This design was run with a modified .lib file in place of the original IHP SG13G2 PDK's. Gate delays, capacitances and power were changed (see the excerpt below), so these are not the results of the original IHP SG13G2. The PDK's .lef, .gds and wire RC files are unchanged.

<file path="config.mk">
export PLATFORM = ihp-sg13g2
export DESIGN_NAME = keypad_emulator_flat
export DESIGN_NICKNAME = d
export VERILOG_FILES = /design/src/rtl/keypad_if.sv /design/src/rtl/keypad_emulator.sv /design/src/flat_wrapper.sv
export SDC_FILE = /design/constraint.sdc
export NUM_CORES = 1
export LEC_CHECK = 0
export ABC_AREA = 1
export BUFFER_PORTS_ARGS = -buffer_cell sg13g2_buf_2
export CORE_UTILIZATION = 39
export CTS_CLUSTER_SIZE = 4
export DETAILED_ROUTE_END_ITERATION = 8
export GPL_TIMING_DRIVEN = 1
export LIB_FILES = /design/modified/sg13g2_stdcell_typ_1p20V_25C.lib
export PLACE_DENSITY = 0.6
export SLEW_MARGIN = 20
export SYNTH_ARGS = -nofsm -noshare
export SYNTH_HDL_FRONTEND = slang
export SYNTH_SLANG_ARGS = --single-unit
</file>
<file path="constraint.sdc">
create_clock -name clock -period 1.7 [get_ports clock]
set_input_delay 0.34 -clock clock [delete_from_list [all_inputs] [get_ports clock]]
set_output_delay 0.34 -clock clock [all_outputs]
set_load 0.1 [all_outputs]
</file>
<file path="src/rtl/keypad_if.sv">
// Scanner/host-facing signal bundle for the keypad emulator.
// The master drives columns and requests, and the slave returns rows and status.
interface keypad_if;
   logic [3:0] c3_c0;
   logic [3:0] key;
   logic       press;
   logic [3:0] r3_r0;
   logic       busy;
   logic       ack;

   modport master (
      output c3_c0, key, press,
      input  r3_r0, busy, ack
   );

   modport slave (
      input  c3_c0, key, press,
      output r3_r0, busy, ack
   );
endinterface

</file>
<file path="src/rtl/keypad_emulator.sv">
// Simulated 4x4 matrix keypad. It holds one key for HOLD_HITS column scans,
// releases it for GAP_CYCLES cycles, and then pulses ack.
module keypad_emulator #(
   parameter int unsigned HOLD_HITS  = 3,
   parameter int unsigned GAP_CYCLES = 4
) (
   input  logic    clock,
   input  logic    reset,
   keypad_if.slave io_bus
);

   localparam logic [7:0] HoldLast = 8'(HOLD_HITS - 1);
   localparam logic [7:0] GapLast  = 8'(GAP_CYCLES - 1);

   typedef enum logic [1:0] {StIdle, StPress, StRelease} state_e;

   state_e     r_state, w_state_d;
   logic [3:0] r_key, w_key_d;
   logic [7:0] r_hit_cnt, w_hit_cnt_d;
   logic [7:0] r_gap_cnt, w_gap_cnt_d;
   logic       r_ack, w_ack_d;

   logic [3:0] w_colmask;
   logic [3:0] w_rowmask;
   logic       w_hit;

   assign w_colmask = 4'b0001 << r_key[1:0];
   assign w_rowmask = 4'b0001 << r_key[3:2];
   // Exact compare: zero or multi-hot column drives never count as a hit
   assign w_hit     = (r_state == StPress) && (io_bus.c3_c0 == w_colmask);

   always_comb begin
      w_state_d   = r_state;
      w_key_d     = r_key;
      w_hit_cnt_d = r_hit_cnt;
      w_gap_cnt_d = r_gap_cnt;
      w_ack_d     = 1'b0;
      case (r_state)
         StIdle: begin
            if (io_bus.press) begin
               w_key_d     = io_bus.key;
               w_hit_cnt_d = 8'd0;
               w_state_d   = StPress;
            end
         end
         StPress: begin
            if (w_hit) begin
               w_hit_cnt_d = r_hit_cnt + 8'd1;
               if (r_hit_cnt == HoldLast) begin
                  w_gap_cnt_d = 8'd0;
                  w_state_d   = StRelease;
               end
            end
         end
         StRelease: begin
            w_gap_cnt_d = r_gap_cnt + 8'd1;
            if (r_gap_cnt == GapLast) begin
               w_state_d = StIdle;
               w_ack_d   = 1'b1;
            end
         end
         default: w_state_d = StIdle;
      endcase
   end

   always_ff @(posedge clock or posedge reset) begin
      if (reset) begin
         r_state   <= StIdle;
         r_key     <= 4'b0000;
         r_hit_cnt <= 8'd0;
         r_gap_cnt <= 8'd0;
         r_ack     <= 1'b0;
      end else begin
         r_state   <= w_state_d;
         r_key     <= w_key_d;
         r_hit_cnt <= w_hit_cnt_d;
         r_gap_cnt <= w_gap_cnt_d;
         r_ack     <= w_ack_d;
      end
   end

   assign io_bus.r3_r0 = w_hit ? w_rowmask : 4'b0000;
   assign io_bus.busy  = (r_state != StIdle);
   assign io_bus.ack   = r_ack;

endmodule

</file>
<file path="src/flat_wrapper.sv">
// flat-port wrapper written by rule: the top's interface ports become plain ports
module keypad_emulator_flat 
#(
   parameter int unsigned HOLD_HITS  = 3,
   parameter int unsigned GAP_CYCLES = 4
)
  (clock, reset, io_bus_c3_c0, io_bus_key, io_bus_press, io_bus_r3_r0, io_bus_busy, io_bus_ack);
  keypad_if io_bus_i ();
  input  logic clock;
  input  logic reset;
  input wire logic [$bits(io_bus_i.c3_c0)-1:0] io_bus_c3_c0;
  input wire logic [$bits(io_bus_i.key)-1:0] io_bus_key;
  input wire logic [$bits(io_bus_i.press)-1:0] io_bus_press;
  output wire logic [$bits(io_bus_i.r3_r0)-1:0] io_bus_r3_r0;
  output wire logic [$bits(io_bus_i.busy)-1:0] io_bus_busy;
  output wire logic [$bits(io_bus_i.ack)-1:0] io_bus_ack;
  assign io_bus_i.c3_c0 = io_bus_c3_c0;
  assign io_bus_i.key = io_bus_key;
  assign io_bus_i.press = io_bus_press;
  assign io_bus_r3_r0 = io_bus_i.r3_r0;
  assign io_bus_busy = io_bus_i.busy;
  assign io_bus_ack = io_bus_i.ack;
  keypad_emulator #(.HOLD_HITS(HOLD_HITS), .GAP_CYCLES(GAP_CYCLES)) u_core (.clock(clock), .reset(reset), .io_bus(io_bus_i));
endmodule
</file>
<file path="ihp-sg13g2_excerpts/config.mk">
# Some lines of ihp-sg13g2/config.mk
# A value set with ?= is a default, which the design's own settings replace.
export DONT_USE_CELLS += \
sg13g2_lgcp_1 \
sg13g2_sighold \
sg13g2_slgcp_1 \
sg13g2_dfrbp_2
export CORE_MARGIN ?= 17.5
export PLACE_DENSITY ?= 0.65
export MIN_ROUTING_LAYER    ?= Metal2
export MAX_ROUTING_LAYER    ?= Metal5
</file>
<file path="ihp-sg13g2_excerpts/tech.lef">
# Some lines of ihp-sg13g2/lef/sg13g2_tech.lef
LAYER Metal2
  TYPE ROUTING ;
  DIRECTION VERTICAL ;
  PITCH 0.48 ;
  WIDTH 0.20 ;
END Metal2
LAYER Metal3
  TYPE ROUTING ;
  DIRECTION HORIZONTAL ;
  PITCH 0.42 ;
  WIDTH 0.20 ;
END Metal3
LAYER Metal4
  TYPE ROUTING ;
  DIRECTION VERTICAL ;
  PITCH 0.48 ;
  WIDTH 0.20 ;
END Metal4
LAYER Metal5
  TYPE ROUTING ;
  DIRECTION HORIZONTAL ;
  PITCH 0.42 ;
  WIDTH 0.20 ;
END Metal5
# Some lines of ihp-sg13g2/lef/sg13g2_stdcell.lef
SITE CoreSite
  CLASS CORE ;
  SIZE 0.48 BY 3.78 ;
END CoreSite
</file>
<file path="ihp-sg13g2_excerpts/setRC.tcl">
# Some lines of ihp-sg13g2/setRC.tcl
# Resistance in kohm and capacitance in pF, per um of wire. Final timing uses extracted values instead.
set_layer_rc -layer Metal2 -resistance 2.53519E-03 -capacitance 1.69121E-04
set_layer_rc -layer Metal3 -resistance 1.54329E-03 -capacitance 1.82832E-04
set_layer_rc -layer Metal4 -resistance 6.31424E-04 -capacitance 1.66454E-04
set_layer_rc -layer Metal5 -resistance 6.84051E-04 -capacitance 8.57431E-05
set_wire_rc -signal -resistance 2.07259E-03 -capacitance 1.73072E-04
set_wire_rc -clock -resistance 2.48603E-03 -capacitance 1.44812E-04
</file>
<file path="ihp-sg13g2_excerpts/modified/cells.lib">
/* modified .lib: these are not the original PDK's values */
/* Excerpt of the modified library that the flow read. It holds, for a selection of cell families,
   the type with the most total area after synthesis of the first run. It also covers part of the
   worst setup path after layout of the first run. Some of that path's arcs have their delay table,
   with only the index points near the path's slews and loads. The other tables are samples, cut to
   their first index points. Everything else is left out. */
/* /design/modified/sg13g2_stdcell_typ_1p20V_25C.lib (modified) */
library (sg13g2_stdcell_typ_1p20V_25C) {
  delay_model : table_lookup;
  capacitive_load_unit (1,pf);
  leakage_power_unit : "1pW";
  time_unit : "1ns";
  voltage_unit : "1V";
  nom_voltage : 1.2;
  power_lut_template (POWER_7x7ds1) {
    variable_1 : input_transition_time;
    variable_2 : total_output_net_capacitance;
  }
  lu_table_template (TIMING_DELAY_7x7ds1) {
    variable_1 : input_net_transition;
    variable_2 : total_output_net_capacitance;
  }
  power_lut_template (passive_POWER_7x1ds1) {
    variable_1 : input_transition_time;
  }
  cell (sg13g2_a21oi_1) {
    area : 9.072;
    cell_leakage_power : 112.187;
    pin (Y) {
      direction : "output";
      function : "!((A1*A2)+B1)";
      max_capacitance : 0.3;
    }
    pin (A1) {
      direction : "input";
      capacitance : 0.00304406;
      rise_capacitance : 0.00301578;
      fall_capacitance : 0.00307234;
    }
    pin (A2) {
      direction : "input";
      capacitance : 0.00307998;
      rise_capacitance : 0.00312678;
      fall_capacitance : 0.00303319;
    }
    pin (B1) {
      direction : "input";
      capacitance : 0.00290707;
      rise_capacitance : 0.00297829;
      fall_capacitance : 0.00283587;
    }
  }
  cell (sg13g2_a21oi_2) {
    area : 14.5152;
    pin (Y) {
      direction : "output";
      function : "!((A1*A2)+B1)";
      max_capacitance : 0.6;
      timing () {
        related_pin : "A2";
        timing_sense : negative_unate;
        timing_type : combinational;
        cell_fall (TIMING_DELAY_7x7ds1) {
          index_1 ("0.0186, 0.0966, 0.174");
          index_2 ("0.001, 0.0468");
          values ( \
            "0.0390961, 0.132408", \
            "0.0659525, 0.1683", \
            "0.0831711, 0.199277" \
          );
        }
      }
    }
    pin (A1) {
      direction : "input";
      capacitance : 0.00587117;
      rise_capacitance : 0.00581569;
      fall_capacitance : 0.00592664;
    }
    pin (A2) {
      direction : "input";
      capacitance : 0.00614108;
      rise_capacitance : 0.00623307;
      fall_capacitance : 0.00604909;
    }
    pin (B1) {
      direction : "input";
      capacitance : 0.00569651;
      rise_capacitance : 0.00583947;
      fall_capacitance : 0.00555355;
    }
  }
  cell (sg13g2_and2_1) {
    area : 9.072;
    cell_leakage_power : 118.345;
    pin (X) {
      direction : "output";
      function : "(A*B)";
      max_capacitance : 0.3;
      timing () {
        related_pin : "A";
        timing_sense : positive_unate;
        timing_type : combinational;
        cell_rise (TIMING_DELAY_7x7ds1) {
          index_1 ("0.0186, 0.0966, 0.174");
          index_2 ("0.001, 0.0234, 0.039");
          values ( \
            "0.0921535, 0.187764, 0.248511", \
            "0.136897, 0.233861, 0.294502", \
            "0.166259, 0.264371, 0.325327" \
          );
        }
      }
    }
    pin (A) {
      direction : "input";
      capacitance : 0.00246628;
      rise_capacitance : 0.00246804;
      fall_capacitance : 0.00246452;
    }
    pin (B) {
      direction : "input";
      capacitance : 0.00246004;
      rise_capacitance : 0.00251181;
      fall_capacitance : 0.00240826;
    }
  }
  cell (sg13g2_buf_1) {
    area : 7.2576;
    pin (X) {
      direction : "output";
      function : "A";
      max_capacitance : 0.3;
      timing () {
        related_pin : "A";
        timing_sense : positive_unate;
        timing_type : combinational;
        cell_fall (TIMING_DELAY_7x7ds1) {
          index_1 ("0.0186, 0.0966");
          index_2 ("0.001, 0.0234, 0.039");
          values ( \
            "0.0516443, 0.105733, 0.139919", \
            "0.0837717, 0.139293, 0.173543" \
          );
        }
      }
    }
    pin (A) {
      direction : "input";
      capacitance : 0.00192388;
      rise_capacitance : 0.00194882;
      fall_capacitance : 0.00189894;
    }
  }
  cell (sg13g2_buf_4) {
    area : 14.5152;
    cell_leakage_power : 381.21;
    pin (X) {
      direction : "output";
      function : "A";
      max_capacitance : 1.2;
    }
    pin (A) {
      direction : "input";
      capacitance : 0.00314683;
      rise_capacitance : 0.00328032;
      fall_capacitance : 0.00301334;
    }
  }
  cell (sg13g2_dfrbpq_1) {
    area : 48.9888;
    cell_leakage_power : 321.625;
    pin (Q) {
      direction : "output";
      function : "IQ";
      max_capacitance : 0.3;
    }
    pin (CLK) {
      direction : "input";
      capacitance : 0.00340671;
      rise_capacitance : 0.0036523;
      fall_capacitance : 0.00312018;
      internal_power () {
        rise_power (passive_POWER_7x1ds1) {
          index_1 ("0.0186, 0.0966");
          values ( \
            "0.00961072, 0.00927463" \
          );
        }
      }
    }
    pin (D) {
      direction : "input";
      capacitance : 0.00174613;
      rise_capacitance : 0.00173372;
      fall_capacitance : 0.00175856;
    }
    pin (RESET_B) {
      direction : "input";
      capacitance : 0.00625659;
      rise_capacitance : 0.00626881;
      fall_capacitance : 0.00624641;
    }
    ff (IQ,IQN) {
      clear : "RESET_B'";
      clocked_on : "CLK";
      next_state : "D";
    }
  }
  cell (sg13g2_dfrbpq_2) {
    area : 50.8032;
    pin (Q) {
      direction : "output";
      function : "IQ";
      max_capacitance : 0.6;
      timing () {
        related_pin : "CLK";
        timing_sense : non_unate;
        timing_type : rising_edge;
        cell_rise (TIMING_DELAY_7x7ds1) {
          index_1 ("0.0186, 0.0966");
          index_2 ("0.001, 0.0468, 0.078");
          values ( \
            "0.226097, 0.322981, 0.381785", \
            "0.276788, 0.37366, 0.43242" \
          );
        }
      }
    }
    pin (CLK) {
      direction : "input";
      capacitance : 0.00341824;
      rise_capacitance : 0.00366426;
      fall_capacitance : 0.00313122;
    }
    pin (D) {
      direction : "input";
      capacitance : 0.00175063;
      rise_capacitance : 0.0017384;
      fall_capacitance : 0.00176289;
    }
    pin (RESET_B) {
      direction : "input";
      capacitance : 0.00631079;
      rise_capacitance : 0.00632353;
      fall_capacitance : 0.00630017;
    }
    ff (IQ,IQN) {
      clear : "RESET_B'";
      clocked_on : "CLK";
      next_state : "D";
    }
  }
  cell (sg13g2_inv_1) {
    area : 5.4432;
    cell_leakage_power : 67.4134;
    pin (Y) {
      direction : "output";
      function : "!(A)";
      max_capacitance : 0.3;
      internal_power () {
        related_pin : "A";
        rise_power (POWER_7x7ds1) {
          index_1 ("0.0186, 0.0966");
          index_2 ("0.001, 0.0234, 0.039");
          values ( \
            "0.000986941, 0.00126914, 0.00126526", \
            "0.000986648, 0.00111205, 0.00116188" \
          );
        }
      }
    }
    pin (A) {
      direction : "input";
      capacitance : 0.00249468;
      rise_capacitance : 0.0025397;
      fall_capacitance : 0.00244967;
    }
  }
  cell (sg13g2_inv_2) {
    area : 7.2576;
    pin (Y) {
      direction : "output";
      function : "!(A)";
      max_capacitance : 0.6;
      timing () {
        related_pin : "A";
        timing_sense : negative_unate;
        timing_type : combinational;
        cell_rise (TIMING_DELAY_7x7ds1) {
          index_1 ("0.0186, 0.0966");
          index_2 ("0.001, 0.0468");
          values ( \
            "0.0184183, 0.0868312", \
            "0.0346734, 0.130517" \
          );
        }
      }
    }
    pin (A) {
      direction : "input";
      capacitance : 0.00493715;
      rise_capacitance : 0.00502547;
      fall_capacitance : 0.00484881;
    }
  }
  cell (sg13g2_mux2_1) {
    area : 18.144;
    cell_leakage_power : 201.998;
    pin (X) {
      direction : "output";
      function : "(!S*A0)+(S*A1)";
      max_capacitance : 0.3;
      timing () {
        related_pin : "A0";
        timing_sense : positive_unate;
        timing_type : combinational;
        cell_rise (TIMING_DELAY_7x7ds1) {
          index_1 ("0.0186, 0.0966");
          index_2 ("0.001, 0.0234, 0.039");
          values ( \
            "0.0699862, 0.132546, 0.171869", \
            "0.101446, 0.1643, 0.203709" \
          );
        }
      }
    }
    pin (A0) {
      direction : "input";
      capacitance : 0.00300299;
      rise_capacitance : 0.00304885;
      fall_capacitance : 0.00295713;
    }
    pin (A1) {
      direction : "input";
      capacitance : 0.00311538;
      rise_capacitance : 0.00316105;
      fall_capacitance : 0.00306971;
    }
    pin (S) {
      direction : "input";
      capacitance : 0.00545433;
      rise_capacitance : 0.00550432;
      fall_capacitance : 0.00540435;
    }
  }
  cell (sg13g2_nand2_1) {
    area : 7.2576;
    cell_leakage_power : 57.6844;
    pin (Y) {
      direction : "output";
      function : "!(A*B)";
      max_capacitance : 0.3;
      internal_power () {
        related_pin : "B";
        rise_power (POWER_7x7ds1) {
          index_1 ("0.0186, 0.0966, 0.174");
          index_2 ("0.001, 0.0234");
          values ( \
            "0.00195651, 0.00210449", \
            "0.0018035, 0.00196796", \
            "0.00192019, 0.0019061" \
          );
        }
      }
    }
    pin (A) {
      direction : "input";
      capacitance : 0.00242418;
      rise_capacitance : 0.00245922;
      fall_capacitance : 0.00238914;
    }
    pin (B) {
      direction : "input";
      capacitance : 0.00250162;
      rise_capacitance : 0.00260067;
      fall_capacitance : 0.00240257;
    }
  }
  cell (sg13g2_nand2_2) {
    area : 10.8864;
    pin (Y) {
      direction : "output";
      function : "!(A*B)";
      max_capacitance : 0.6;
      timing () {
        related_pin : "A";
        timing_sense : negative_unate;
        timing_type : combinational;
        cell_fall (TIMING_DELAY_7x7ds1) {
          index_1 ("0.0186, 0.0966, 0.174");
          index_2 ("0.001, 0.0468");
          values ( \
            "0.0358091, 0.165748", \
            "0.0627768, 0.219152", \
            "0.0779926, 0.265537" \
          );
        }
      }
    }
    pin (A) {
      direction : "input";
      capacitance : 0.00469696;
      rise_capacitance : 0.00477474;
      fall_capacitance : 0.00461919;
    }
    pin (B) {
      direction : "input";
      capacitance : 0.00479903;
      rise_capacitance : 0.00499994;
      fall_capacitance : 0.00459812;
    }
  }
  cell (sg13g2_nor2_1) {
    area : 7.2576;
    cell_leakage_power : 73.8019;
    pin (Y) {
      direction : "output";
      function : "!(A+B)";
      max_capacitance : 0.3;
    }
    pin (A) {
      direction : "input";
      capacitance : 0.00340556;
      rise_capacitance : 0.00337364;
      fall_capacitance : 0.00343748;
    }
    pin (B) {
      direction : "input";
      capacitance : 0.00326935;
      rise_capacitance : 0.0033519;
      fall_capacitance : 0.00318678;
    }
  }
  cell (sg13g2_nor2_2) {
    area : 10.8864;
    pin (Y) {
      direction : "output";
      function : "!(A+B)";
      max_capacitance : 0.3;
      timing () {
        related_pin : "A";
        timing_sense : negative_unate;
        timing_type : combinational;
        cell_rise (TIMING_DELAY_7x7ds1) {
          index_1 ("0.0186, 0.0966");
          index_2 ("0.001, 0.0234");
          values ( \
            "0.0523948, 0.14125", \
            "0.0834284, 0.182074" \
          );
        }
      }
    }
    pin (A) {
      direction : "input";
      capacitance : 0.00649972;
      rise_capacitance : 0.00644851;
      fall_capacitance : 0.00655092;
    }
    pin (B) {
      direction : "input";
      capacitance : 0.00627684;
      rise_capacitance : 0.00644125;
      fall_capacitance : 0.00611241;
    }
  }
  cell (sg13g2_o21ai_1) {
    area : 9.072;
    cell_leakage_power : 72.1848;
    pin (Y) {
      direction : "output";
      function : "!((A1+A2)*B1)";
      max_capacitance : 0.3;
      timing () {
        related_pin : "A1";
        timing_sense : negative_unate;
        timing_type : combinational;
        cell_rise (TIMING_DELAY_7x7ds1) {
          index_1 ("0.0186, 0.0966, 0.174");
          index_2 ("0.001, 0.0234");
          values ( \
            "0.10561, 0.353331", \
            "0.15065, 0.404531", \
            "0.179937, 0.448349" \
          );
        }
      }
    }
    pin (A1) {
      direction : "input";
      capacitance : 0.00404586;
      rise_capacitance : 0.00415702;
      fall_capacitance : 0.0039347;
    }
    pin (A2) {
      direction : "input";
      capacitance : 0.00400872;
      rise_capacitance : 0.00423305;
      fall_capacitance : 0.00378439;
    }
    pin (B1) {
      direction : "input";
      capacitance : 0.00385156;
      rise_capacitance : 0.00395954;
      fall_capacitance : 0.00374357;
    }
  }
  cell (sg13g2_or2_1) {
    area : 9.072;
    cell_leakage_power : 86.1713;
    pin (X) {
      direction : "output";
      function : "(A+B)";
      max_capacitance : 0.3;
      timing () {
        related_pin : "A";
        timing_sense : positive_unate;
        timing_type : combinational;
        cell_rise (TIMING_DELAY_7x7ds1) {
          index_1 ("0.0186, 0.0966, 0.174");
          index_2 ("0.001, 0.0234, 0.039");
          values ( \
            "0.05073, 0.110107, 0.149197", \
            "0.0841774, 0.144025, 0.183163", \
            "0.105747, 0.166378, 0.205478" \
          );
        }
      }
    }
    pin (A) {
      direction : "input";
      capacitance : 0.002765;
      rise_capacitance : 0.00275442;
      fall_capacitance : 0.00277557;
    }
    pin (B) {
      direction : "input";
      capacitance : 0.00257277;
      rise_capacitance : 0.00263084;
      fall_capacitance : 0.0025147;
    }
  }
}
</file>
(results with the modified .lib)
[Word-level counts from Yosys, hierarchy flattened]
Index checks and enable logic that the tools add are counted.
Word-level totals
  output and inout bits: 6
  bits in registers: 23
  input port bits: 11
  logic and storage cells: 41
Operators by class
  add/sub/neg operators: 2
  mux-type cells: 14
  equality and inequality tests: 9
  reduce and logical (&&, ||, !) cells: 9
  shift-type cells: 2
Operator list (count)
  $mux W8: 4
  $pmux W8 S2: 2
  $add A8 B1 Y8 const B: 2
  $eq A8 B2 Y1 const B: 2
  $mux W2: 4
  $shl A1 B2 Y4 const A: 2
  $pmux W2 S3: 1
  $reduce_and A3 Y1: 2
  $reduce_bool A2 Y1: 3
  $eq A4 B4 Y1: 1
  $mux W4: 1
  $ne A2 B1 Y1 const B: 2
  $ne A2 B2 Y1 const B: 2
  $reduce_and A4 Y1: 1
  $eq A2 B1 Y1 const B: 1
  $eq A2 B2 Y1 const B: 1
  $logic_not A2 Y1: 1
  $mux W1: 2
  $reduce_and A2 Y1: 1
  $logic_and A1 B1 Y1: 1

[Logic depth before layout (Yosys ltp)]
Gate-level depths: netlist of the first run.
  depth after elaboration: 5
  depth in mapped cells: 10
  gate-level depth less buffers: 10

[Worst setup path before layout of the first run]
No wires, ideal clock.
  path type: input to output
  from: input io_bus_c3_c0[3]
  to: output io_bus_r3_r0[0]
  buffers on the path: 0
  cell stages on the path: 9
  path slack: -0.377 ns
  data required time: 1.360 ns
  arrival: 1.737 ns
  path through: inv_1 -> nand2_1 -> a21oi_2 -> nand2_2 -> nor2_2 -> nand2_2 -> inv_1 -> nand2_1 -> nor2_1
Between the ends
  cells in the longest elaborated chain, start to end: 3
Ends and longest elaborated chain
  start, declared: RTL line flat_wrapper.sv:11  | input wire logic [$bits(io_bus_i.c3_c0)-1:0] io_bus_c3_c0;
  $eq A4 B4 Y1: RTL line keypad_emulator.sv:30  | assign w_hit = (r_state == StPress) && (io_bus.c3_c0 == w_colmask);
  $logic_and A1 B1 Y1: RTL line keypad_emulator.sv:30
  $mux W4: RTL line keypad_emulator.sv:82  | assign io_bus.r3_r0 = w_hit ? w_rowmask : 4'b0000;
  end, declared: RTL line flat_wrapper.sv:14  | output wire logic [$bits(io_bus_i.r3_r0)-1:0] io_bus_r3_r0;
Every way passes these cells.

[Worst setup path in the final report of the first run]
  from: register u_core.r_key[1]
  to: register u_core.r_hit_cnt[0]
Between the ends
  cells in the longest elaborated chain, start to end: 5
Ends and longest elaborated chain
  start, declared: RTL line keypad_emulator.sv:18  | logic [3:0] r_key, w_key_d;
  start signal, assigned: RTL line keypad_emulator.sv:75  | r_key <= w_key_d;
  $shl A1 B2 Y4: RTL line keypad_emulator.sv:27  | assign w_colmask = 4'b0001 << r_key[1:0];
  $eq A4 B4 Y1: RTL line keypad_emulator.sv:30
  $logic_and A1 B1 Y1: RTL line keypad_emulator.sv:30
  $ne A2 B1 Y1 (no source line)
  $reduce_and A3 Y1 (no source line)
  end signal, assigned: RTL line keypad_emulator.sv:76  | r_hit_cnt <= w_hit_cnt_d;
  end, declared: RTL line keypad_emulator.sv:19  | logic [7:0] r_hit_cnt, w_hit_cnt_d;
Every way passes these cells.
A chain may end at the register's enable or synchronous reset.

[Cells and area after synthesis of the first run, for the excerpt's cell types]
Cells by type
  dfrbpq_1: count 23, total area 1126.7 um2
  nand2_1: count 32, total area 232.2 um2
  inv_1: count 33, total area 179.6 um2
  a21oi_1: count 16, total area 145.2 um2
  mux2_1: count 8, total area 145.2 um2
  nand2_2: count 7, total area 76.2 um2
  nor2_1: count 9, total area 65.3 um2
  o21ai_1: count 6, total area 54.4 um2
  nor2_2: count 3, total area 32.7 um2
  a21oi_2: count 2, total area 29.0 um2
  buf_4: count 1, total area 14.5 um2
  inv_2: count 2, total area 14.5 um2
  and2_1: count 1, total area 9.1 um2
  or2_1: count 1, total area 9.1 um2
  other types (8): count 25, total area 237.7 um2
  total: count 169, total area 2371.4 um2

[Slew, load and delay along the final worst setup path of the first run]
With extracted wires. A load is pins plus wire; the timer also models wire resistance, so a delay can differ from the table's value at that load.
Start of the path
  path type: register to register
  clock arrival at the launching flip-flop: 0.1881 ns
Arc by arc
  dfrbpq_2: pins CLK to Q, edge in and out rise to rise, input wire delay 0.0000 ns, slew at the input 0.0488 ns, fanout 4, load 0.0198 pF, cell delay 0.2853 ns
  buf_2: pins A to X, edge in and out rise to rise, input wire delay 0.0002 ns, slew at the input 0.0708 ns, fanout 1, load 0.0068 pF, cell delay 0.0883 ns
  a21oi_2: pins A2 to Y, edge in and out rise to fall, input wire delay 0.0000 ns, slew at the input 0.0272 ns, fanout 1, load 0.0078 pF, cell delay 0.0562 ns
  inv_2: pins A to Y, edge in and out fall to rise, input wire delay 0.0001 ns, slew at the input 0.0504 ns, fanout 1, load 0.0073 pF, cell delay 0.0359 ns
  a21oi_2: pins A2 to Y, edge in and out rise to fall, input wire delay 0.0001 ns, slew at the input 0.0281 ns, fanout 1, load 0.0079 pF, cell delay 0.0566 ns
  nor2_2: pins A to Y, edge in and out fall to rise, input wire delay 0.0001 ns, slew at the input 0.0466 ns, fanout 2, load 0.0086 pF, cell delay 0.0950 ns
  nand2_2: pins A to Y, edge in and out rise to fall, input wire delay 0.0000 ns, slew at the input 0.0751 ns, fanout 2, load 0.0124 pF, cell delay 0.0924 ns
  buf_1: pins A to X, edge in and out fall to fall, input wire delay 0.0001 ns, slew at the input 0.0720 ns, fanout 1, load 0.0044 pF, cell delay 0.0819 ns
  buf_1: pins A to X, edge in and out fall to fall, input wire delay 0.0000 ns, slew at the input 0.0245 ns, fanout 1, load 0.0032 pF, cell delay 0.0594 ns
  buf_1: pins A to X, edge in and out fall to fall, input wire delay 0.0000 ns, slew at the input 0.0200 ns, fanout 1, load 0.0032 pF, cell delay 0.0575 ns
  buf_1: pins A to X, edge in and out fall to fall, input wire delay 0.0000 ns, slew at the input 0.0198 ns, fanout 1, load 0.0039 pF, cell delay 0.0592 ns
  buf_1: pins A to X, edge in and out fall to fall, input wire delay 0.0000 ns, slew at the input 0.0217 ns, fanout 1, load 0.0035 pF, cell delay 0.0590 ns
  buf_1: pins A to X, edge in and out fall to fall, input wire delay 0.0000 ns, slew at the input 0.0207 ns, fanout 1, load 0.0051 pF, cell delay 0.0623 ns
  buf_1: pins A to X, edge in and out fall to fall, input wire delay 0.0001 ns, slew at the input 0.0248 ns, fanout 1, load 0.0044 pF, cell delay 0.0624 ns
  buf_1: pins A to X, edge in and out fall to fall, input wire delay 0.0000 ns, slew at the input 0.0231 ns, fanout 1, load 0.0048 pF, cell delay 0.0628 ns
  buf_1: pins A to X, edge in and out fall to fall, input wire delay 0.0001 ns, slew at the input 0.0242 ns, fanout 1, load 0.0055 pF, cell delay 0.0647 ns
  buf_1: pins A to X, edge in and out fall to fall, input wire delay 0.0001 ns, slew at the input 0.0260 ns, fanout 1, load 0.0024 pF, cell delay 0.0581 ns
  buf_1: pins A to X, edge in and out fall to fall, input wire delay 0.0000 ns, slew at the input 0.0180 ns, fanout 1, load 0.0069 pF, cell delay 0.0657 ns
  a21oi_1: pins A2 to Y, edge in and out fall to rise, input wire delay 0.0001 ns, slew at the input 0.0300 ns, fanout 1, load 0.0026 pF, cell delay 0.0658 ns
At the end point
  arrival: 1.6578 ns
  data required time: 1.7279 ns
  path slack: 0.0701 ns

(results with the modified .lib)
==> results.toml, run 1 <==
[clock_tree]
cts_tree = "done"
cts-htree-levels = 2
clock_path_buffers = 2
cts_hold_buf = 0
cts_buffers = 5
clk_pin_slew_ns = 0.05
clock-sinks = 23
clk_latency_ns = 0.19
cts-root-buf = "buf_4"

[critical_path]
worst-path-max-fanout = 4
start_kind = "flip-flop"
reg2reg_depth = 18
rr_startpoint = "u_core.r_key[1]$_DFFE_PP0P_"
r2r_slack_ns = 0.07
crit_type = "reg -> reg"
rr_endpoint = "u_core.r_hit_cnt[0]$_DFFE_PP0P_"
cp-end-kind = "flip-flop"
crit_arrival_ns = 1.66
cp.required_ns = 1.73

[power]
p_comb_share_pct = 33.8
ir_worst_vdd_mv = 14.7
p_switching_uw = 609
pwr-share-clk_pct = 14.2
switching_share_pct = 33.0
power_leakage_uw = 0.137
pwr_density_cell_nw_per_um2 = 641
p_int_uw = 1230
p_seq_share_pct = 52.0

[floorplan]
rows = 20
coreArea_um2 = 5840
start_util_pct = 40.6
die_w_um = 113
taps = 0
dieArea_um2 = 12800
io_pins = 17
die_y_um = 113

[yosys]
syn_inst = 169
syn_avg_cell_area_um2 = 14.0
synth_cell_types = 22
synth_comb_area_leader = "simple AND/OR/NAND/NOR gates"
synth.cell_area_um2 = 2370
synth_nets = 180
synth_warnings = 1
synth_mux_area_share_pct = 6.12
ys_seq_area_share_pct = 47.5
synthSimpleGateAreaFrac_pct = 27.5
yosys.area.top_type = "dfrbpq_1"
synth-compound-area-share_pct = 9.64
synthTopCellsByArea = "dfrbpq_1 48%, nand2_1 9.8%, inv_1 7.6%, a21oi_1 6.1%, mux2_1 6.1%"
ys_ff_latch = 23
synth-xor-area-share_pct = 0
yosys.area.top_type_share_pct = 47.5

[layout]
nets = 225
antenna_cells = 0
layout-drive-gt1-share_pct = 26.8
seq_area_um2 = 1130
nFillCells = 346
multi_input_area_um2 = 1070
area_growth_pct = 21.2
final_cell_area_um2 = 2870

[timing]
slew_headroom_pct = 88.8
drv_fanout = 0
finalCritPeriodShare_pct = 95.9
fin_crit_ns = 1.63
fin_tns_setup_ns = 0
holdWs_ns = 0.345
timing.fmax_mhz = 614
fin_skew_ns = 0.00512
grt_setup_unrepaired = "yes"
setup_viol = 0
hold_viol = 0
tightest_slew_ns = 0.280
slew_violations = 0

[route]
avgViaCountPerCell = 5.31
firstDrtPassIters = 4
drc = 0
first_iter_violations = 89
wl_per_cell_um = 19.6
wirelength_um = 4180
ant_nets = 0
vias = 1130

[worst_hold_path]
whs_endpoint = "u_core.r_key[0]$_DFFE_PP0P_"
worstHoldPathCells = 2
hp-start = "io_bus_key[0]"
hold_class = "in -> reg"

[global_route]
overflow = 0
grt_pass1_wl_um = 6620
grt_max_degree = 9
grt_util_all_layers_pct = 4.66
grt_pass1_vias = 1106
antenna_found_initial = 0

[placement]
placed_cell_area_um2 = 2600
port_buffers = 16
gp_congestion = 0.454
dp_hpwl_um = 3060

[status]
status = "complete, no violations"

[run]
cap_violations = 0
cells in the mapped netlist:
master / number
nor2_2: 3
or2_1: 1
nand2_1: 32
nand3_1: 13
nor2b_1: 1
o21ai_1: 6
nor4_1: 1
inv_4: 1
inv_1: 33
buf_4: 1
nand2b_1: 4
a21oi_2: 2
nor2b_2: 1
nand4_1: 2
mux2_1: 8
nor2_1: 9
and2_1: 1
inv_2: 2
dfrbpq_1: 23
nor3_1: 2
a21oi_1: 16
nand2_2: 7
placed cells by master, fill, tap and decap left out, types with 6 or more instances in the layout:
| cell type | count |
|---|---|
| nand3_1 | 13 |
| dfrbpq_1 | 20 |
| o21ai_1 | 6 |
| nor2_2 | 7 |
| buf_2 | 13 |
| a21oi_1 | 14 |
| buf_4 | 6 |
| buf_1 | 22 |
| nand2_2 | 13 |
| inv_1 | 30 |
| nand2_1 | 26 |
| mux2_1 | 8 |
critical path, stage by stage (launching register included):
cell      delay [ns]
dfrbpq_2        0.29
buf_2           0.09
a21oi_2         0.06
inv_2           0.04
a21oi_2         0.06
nor2_2          0.10
nand2_2         0.09
buf_1           0.08
buf_1           0.06
buf_1           0.06
buf_1           0.06
buf_1           0.06
buf_1           0.06
buf_1           0.06
buf_1           0.06
buf_1           0.06
buf_1           0.06
buf_1           0.07
a21oi_1         0.07
worst max-delay path by stage:
stage	startpoint	endpoint	slack, ns	depth (start not counted)
6_report	u_core.r_key[1]$_DFFE_PP0P_	u_core.r_hit_cnt[0]$_DFFE_PP0P_	0.07	18
5_1_grt	u_core.r_key[1]$_DFFE_PP0P_	u_core.r_hit_cnt[0]$_DFFE_PP0P_	-0.06	17
4_1_cts	u_core.r_key[1]$_DFFE_PP0P_	io_bus_r3_r0[2]	0.005	10
3_5_place_dp	io_bus_c3_c0[1]	io_bus_r3_r0[2]	0.07	11
3_3_place_gp	io_bus_c3_c0[3]	io_bus_r3_r0[2]	0.12	11
2_1_floorplan	io_bus_c3_c0[3]	io_bus_r3_r0[1]	0.001	9
metal layers:
layer   wire length [µm]  vias up  GRT usage (%)
Metal5                 0        -              0
Metal4               150        0         0.0380
Metal3              1530       27           6.53
Metal2              2500      465           12.9
Metal1                 -      638              -
kinds of logic after synthesis:
kind of cell	count (synthesis)
buffers and inverters	37
DFF	23
AOI/OAI and AO/OA	24
and+or+nand+nor	77
muxes	8
what timing repair did:
action	4_1_cts	5_1_grt
setup buffers	0	14
resized for setup	8	10
pin swaps	0	6
endpoints found under the setup margin	4	4
registers in the layout, indices dropped and copies added, names as in the netlist:
signal             flops
u_core.r_hit_cnt       8
u_core.io_bus.ack      1
u_core.r_gap_cnt       8
u_core.r_state         2
u_core.r_key           4
area by class of cell:
class,instances,share of cell area [%]
flip-flops and latches,23,39.4
multi-input cells,109,37.3
clock buffers,6,3.03
repair buffers,39,12.9
inverters,36,7.32
power by group through the flow:
stage	sequential, µW	clock [µW]	combinational [µW]
2_1_floorplan	935	0	438
3_3_place_gp	956	0	533
3_5_place_dp	961	0	551
4_1_cts	952	267	571
5_1_grt	975	287	696
6_report	959	261	623
per-stage QoR:
step	std cells	worst slack (ns)	utilization, %	total power, µW
2_1_floorplan	169	0.00118	-	1370
3_3_place_gp	193	0.120	44.5	1490
3_5_place_dp	193	0.0665	44.5	1510
4_1_cts	199	0.00520	47.0	1790
5_1_grt	213	-0.0626	49.2	1960
6_report	213	0.0701	49.2	1840
No activity file was read; power rests on OpenSTA's default activity.
==> run 2, diff against run 1 <==
Settings changed: ABC_CLOCK_PERIOD_IN_PS from default to 1700, GPL_TIMING_DRIVEN 1 to 0.
(results with the modified .lib)
==> run 2 against run 1 <==
Via count is 2.6% higher. Flip-flop and latch count unchanged. Clock skew grew 0.00075 ns. Global-route usage increased by 0.23 points. Critical path depth decreased by 8. Sequential power shrank 0.5%. Count of clock-buffer cells in the layout unchanged. Die area unchanged. Largest power group unchanged. Worst setup slack worse by 0.058 ns. Utilization down 0.59 points. Largest cell class unchanged. Final cell count down 2.3%.
==> results.toml, run 2 (synthesis gave the netlist of run 1 again) <==
[placement]
dp_hpwl_um = 3130
pre_cts_slack_ns = -0.00608
placedCellCount = 193
gp_congestion = 0.454
port_buffers = 16

[timing]
slew_headroom_pct = 89.4
hold_viol = 0
finalCritPeriodShare_pct = 99.3
grt_setup_unrepaired = "yes"
drv_fanout = 0
layout_setup_ws_ns = 0.0123
slew_violations = 0
fin_skew_ns = 0.00587
tightest_slew_ns = 0.265
timing.fmax_mhz = 593
holdWs_ns = 0.343
setup_viol = 0
fin_crit_ns = 1.69

[critical_path]
rr_startpoint = "u_core.r_state[0]$_DFFE_PP0P_"
worst-path-max-fanout = 2
cp-end-kind = "output port"
r2r_slack_ns = 0.18
crit_type = "reg -> out"
crit_start = "u_core.r_state[0]$_DFFE_PP0P_"
critPathCapture = "io_bus_r3_r0[3]"
crit_arrival_ns = 1.35
reg2reg_depth = 12
cp.required_ns = 1.36
rr_endpoint = "u_core.r_gap_cnt[1]$_DFFE_PP0P_"
start_kind = "flip-flop"

[floorplan]
rows = 20
dieArea_um2 = 12800
die_w_um = 113
start_util_pct = 40.6
taps = 0
die_y_um = 113
io_pins = 17
coreArea_um2 = 5840

[clock_tree]
cts-root-buf = "buf_4"
cts_tree = "done"
clock-sinks = 23
cts_buffers = 5
cts-htree-levels = 2
cts_hold_buf = 0
clock_path_buffers = 2
clk_pin_slew_ns = 0.05
clk_latency_ns = 0.19

[global_route]
busiest_layer = "Metal2"
antenna_found_initial = 0
grt_pass1_vias = 1141
grt_util_all_layers_pct = 4.89
use_metal3_pct = 7.22
metal2_usage_pct = 13.1
grt_pass1_wl_um = 6770
overflow = 0
grt_max_degree = 9
grt_util_metal4_pct = 0

[power]
p_comb_share_pct = 33.6
switching_share_pct = 32.3
p_switching_uw = 591
pwr_density_cell_nw_per_um2 = 644
p_int_uw = 1240
ir_worst_vdd_mv = 5.22
power_leakage_uw = 0.138
p_seq_share_pct = 52.2
pwr-share-clk_pct = 14.3

[layout]
area_growth_pct = 19.7
antenna_cells = 0
nets = 220
layout-drive-gt1-share_pct = 25.0
top_regs = "u_core.r_gap_cnt: 8 flops, u_core.r_hit_cnt: 8 flops, u_core.r_key: 4 flops"
fin_util_pct = 48.6
nFillCells = 354
seq_area_um2 = 1130
final_cell_mix = "32 x inv_1, 27 x nand2_1, 21 x dfrbpq_1"
multi_input_area_um2 = 1060
stdcell_count = 208
mostFrequentLayoutCell = "inv_1"

[route]
avgViaCountPerCell = 5.57
first_iter_violations = 41
vias = 1159
firstDrtPassIters = 4
wirelength_um = 4100
ant_nets = 0
wl_per_cell_um = 19.7
drc = 0

[run]
cap_violations = 0

[status]
status = "complete, no violations"

[worst_hold_path]
hold_class = "in -> reg"
## run 2: cell count changes in the layout (fill, tap and decap cells not counted), moves of 2 or more
cell     change
a21oi_2      -2
inv_1        +2
inv_2        -2
a21oi_1      +2
buf_1        -6
## run 2: final cells by class
| cell class | count | share of cell area [%] |
|---|---|---|
| Inverter | 36 | 7.28 |
| Multi-Input combinational cell | 109 | 37.3 |
| Clock buffer | 6 | 3.07 |
| Timing Repair Buffer | 33 | 12.1 |
| Buffer | 1 | 0.511 |
| Sequential cell | 23 | 39.8 |
## run 2: worst min path at each step
stage | startpoint | depth (start not counted) | slack, ns | end
6_report | io_bus_key[0] | 2 | 0.34 | u_core.r_key[0]$_DFFE_PP0P_
3_3_place_gp | u_core.r_gap_cnt[7]$_DFFE_PP0P_ | 2 | 0.37 | u_core.r_gap_cnt[7]$_DFFE_PP0P_
3_5_place_dp | u_core.r_gap_cnt[7]$_DFFE_PP0P_ | 2 | 0.37 | u_core.r_gap_cnt[7]$_DFFE_PP0P_
2_1_floorplan | u_core.r_gap_cnt[7]$_DFFE_PP0P_ | 1 | 0.34 | u_core.r_gap_cnt[7]$_DFFE_PP0P_
4_1_cts | io_bus_key[0] | 2 | 0.34 | u_core.r_key[0]$_DFFE_PP0P_
5_1_grt | io_bus_key[0] | 2 | 0.33 | u_core.r_key[0]$_DFFE_PP0P_
## run 2: through the flow
step,total power (µW),instance area [µm²],TNS [ns]
after CTS,1800,2770,0
after global routing,1940,2840,-0.311
after floorplan,1370,2400,0
after detailed placement,1510,2610,-0.0126
after global placement,1470,2550,0
final,1830,2840,0
## run 2: layer usage
layer,vias to the layer above,wire (µm)
Metal1,628,-
Metal2,493,2430
Metal3,38,1520
Metal4,0,158
Metal5,-,0
## run 2: power groups by stage
stage	logic (µW)	clock network, µW	registers (µW)
after CTS	579	269	953
after global routing	683	287	970
after global placement	518	0	953
final	614	261	954
after floorplan	438	0	935
after detailed placement	548	0	960
## run 2: what timing repair did
| action | in CTS | in global routing |
|---|---|---|
| gates resized for setup | 11 | 3 |
| setup endpoints to repair | 4 | 4 |
| pin swaps | 1 | 3 |
| setup buffers | 2 | 7 |
## run 2: critical path: stages, from the launching register on
cell and delay (ns):
dfrbpq_1 0.27, nand2_2 0.10, buf_8 0.09, a21oi_2 0.06, nand2_2 0.08, nor2_2 0.11
nand2_2 0.11, inv_2 0.05, nand2_2 0.08, nor2_2 0.09, buf_8 0.12
==> run 3, diff against run 2 <==
Settings changed: PLACE_DENSITY 0.6 to 0.58.
(results with the modified .lib)
==> run 3 against run 2 <==
Worst setup slack better by 0.0050 ns. Register-to-register slack improved by 0.02 ns. Final cell count increased by 0.48%. Critical path depth rose by 1. Sequential power hardly changed. Critical path type unchanged.
==> results.toml, run 3 (synthesis gave the netlist of run 1 again) <==
[critical_path]
crit_path_frequent_cell = "nand2_2"
cp_cell_sequence = "inv_4 > nand2_2 > buf_8 > a21oi_2 > nand2_2 > nor2_2 > nand2_2 > inv_2 > nand2_2 > nor2_2 > buf_8"
rr_endpoint = "u_core.r_gap_cnt[3]$_DFFE_PP0P_"
crit_start = "u_core.r_state[1]$_DFFE_PP0P_"
reg2reg_depth = 13
crit_arrival_ns = 1.34
crit_slowest_cell = "dfrbpq_2"
worst-path-buf-inv = 4
r2r_slack_ns = 0.20
cp-end-kind = "output port"
start_kind = "flip-flop"
cp.required_ns = 1.36
cp_slowest_stage_delay_ns = 0.27
worst-path-max-fanout = 5
crit_type = "reg -> out"
path_delay_family = "simple AND/OR/NAND/NOR gates"
rr_startpoint = "u_core.r_state[1]$_DFFE_PP0P_"

[layout]
layout-drive-gt1-share_pct = 24.9
area_growth_pct = 20.0
top_regs = "u_core.r_gap_cnt: 8 flops, u_core.r_hit_cnt: 8 flops, u_core.r_key: 4 flops"
final_cell_mix = "31 x inv_1, 28 x nand2_1, 21 x dfrbpq_1"
final_cell_area_um2 = 2840
antenna_cells = 0
nets = 221
mostFrequentLayoutCell = "inv_1"

[timing]
slew_violations = 0
drv_fanout = 0
timing.fmax_mhz = 594
tightest_slew_ns = 0.279
setup_viol = 0
finalCritPeriodShare_pct = 99.0
layout_setup_ws_ns = 0.0173
fin_skew_ns = 0.00433
fin_tns_setup_ns = 0
slew_headroom_pct = 88.9
hold_viol = 0
grt_setup_unrepaired = "yes"
fin_crit_ns = 1.68

[global_route]
overflow = 0
antenna_found_initial = 0
grt_util_all_layers_pct = 5.04
grt_pass1_wl_um = 7020
grt_pass1_vias = 1170
grt_max_degree = 9

[clock_tree]
clk_pin_slew_ns = 0.05
cts-root-buf = "buf_4"
clock-sinks = 23
clock_path_buffers = 2
cts_tree = "done"
cts-htree-levels = 2
cts_hold_buf = 0
cts_buffers = 5
clk_latency_ns = 0.19

[route]
wl_metal4_um = 15
wl_metal2_um = 2630
vias = 1173
firstDrtPassIters = 4
wirelength_um = 4190
drc = 0
dr_wl_metal3_um = 1550
first_iter_violations = 72
ant_nets = 0
avgViaCountPerCell = 5.61
wl_per_cell_um = 20.0

[status]
status = "complete, no violations"

[placement]
placed_cell_area_um2 = 2610
gp_congestion = 0.448
port_buffers = 16
pre_cts_slack_ns = 0.00932
dp_hpwl_um = 3160

[worst_hold_path]
worstHoldPathCells = 2
hp-start = "io_bus_key[0]"
hold_class = "in -> reg"
whs_endpoint = "u_core.r_key[0]$_DFFE_PP0P_"

[power]
pwr_density_cell_nw_per_um2 = 651
power_leakage_uw = 0.135
ir_worst_vdd_mv = 4.03

[floorplan]
rows = 20
taps = 0
io_pins = 17
dieArea_um2 = 12800
die_y_um = 113
die_w_um = 113
start_util_pct = 40.6
coreArea_um2 = 5840

[run]
cap_violations = 0
## run 3: cell type report
cell class	count	area, µm²
repair buffers	34	350
plain buffers	1	14.5
multi-input cells	109	1050
fillers	364	3000
flip-flops and latches	23	1130
clock buffers	6	87.1
inverters	36	209
## run 3: worst reg2reg max path, delay by kind of cell (launching register included)
family                 cells  stage delay, ns
buffers and inverters      6            0.53
flip-flops                 1            0.27
AND/OR/NAND/NOR            6            0.48
AO/OA/AOI/OAI              1            0.06
## run 3: what timing repair did
| action | in CTS | in global routing |
|---|---|---|
| setup buffers | 1 | 9 |
| setup endpoints to repair | 4 | 4 |
| gates resized for setup | 10 | 4 |
| pin swaps | 1 | 3 |
## run 3: through the flow
step	instances	hold slack (ns)	util, %	total power, µW
finish	209	0.341	48.7	1850
global route	209	0.334	48.7	1980
CTS	200	0.333	47.3	1800
detailed placement	193	0.387	44.6	1510
global placement	185	0.372	43.6	1470
floorplan	169	0.345	-	1370
## run 3: worst max-delay path by stage
stage                       to  slack [ns]  cells past startpoint
4_1_cts        io_bus_r3_r0[2]       0.008                     11
3_5_place_dp   io_bus_r3_r0[2]       0.009                     11
5_1_grt        io_bus_r3_r0[0]       -0.11                     11
3_3_place_gp   io_bus_r3_r0[2]        0.04                     11
6_report       io_bus_r3_r0[0]        0.02                     11
2_1_floorplan  io_bus_r3_r0[1]       0.001                      9
## run 3: per-layer routing
metal   global-route usage, %  vias to the layer above  part of all wire (%)
Metal2                   14.2                      531                    63
Metal1                      -                      632                     -
Metal4                      0                        0                  0.36
Metal5                      0                        -                     0
Metal3                   6.88                       10                    37
## run 3: report_power, final
part	switching, µW	internal (µW)
Combinational	369	268
Sequential	101	857
Clock	131	127
Total	601	1250
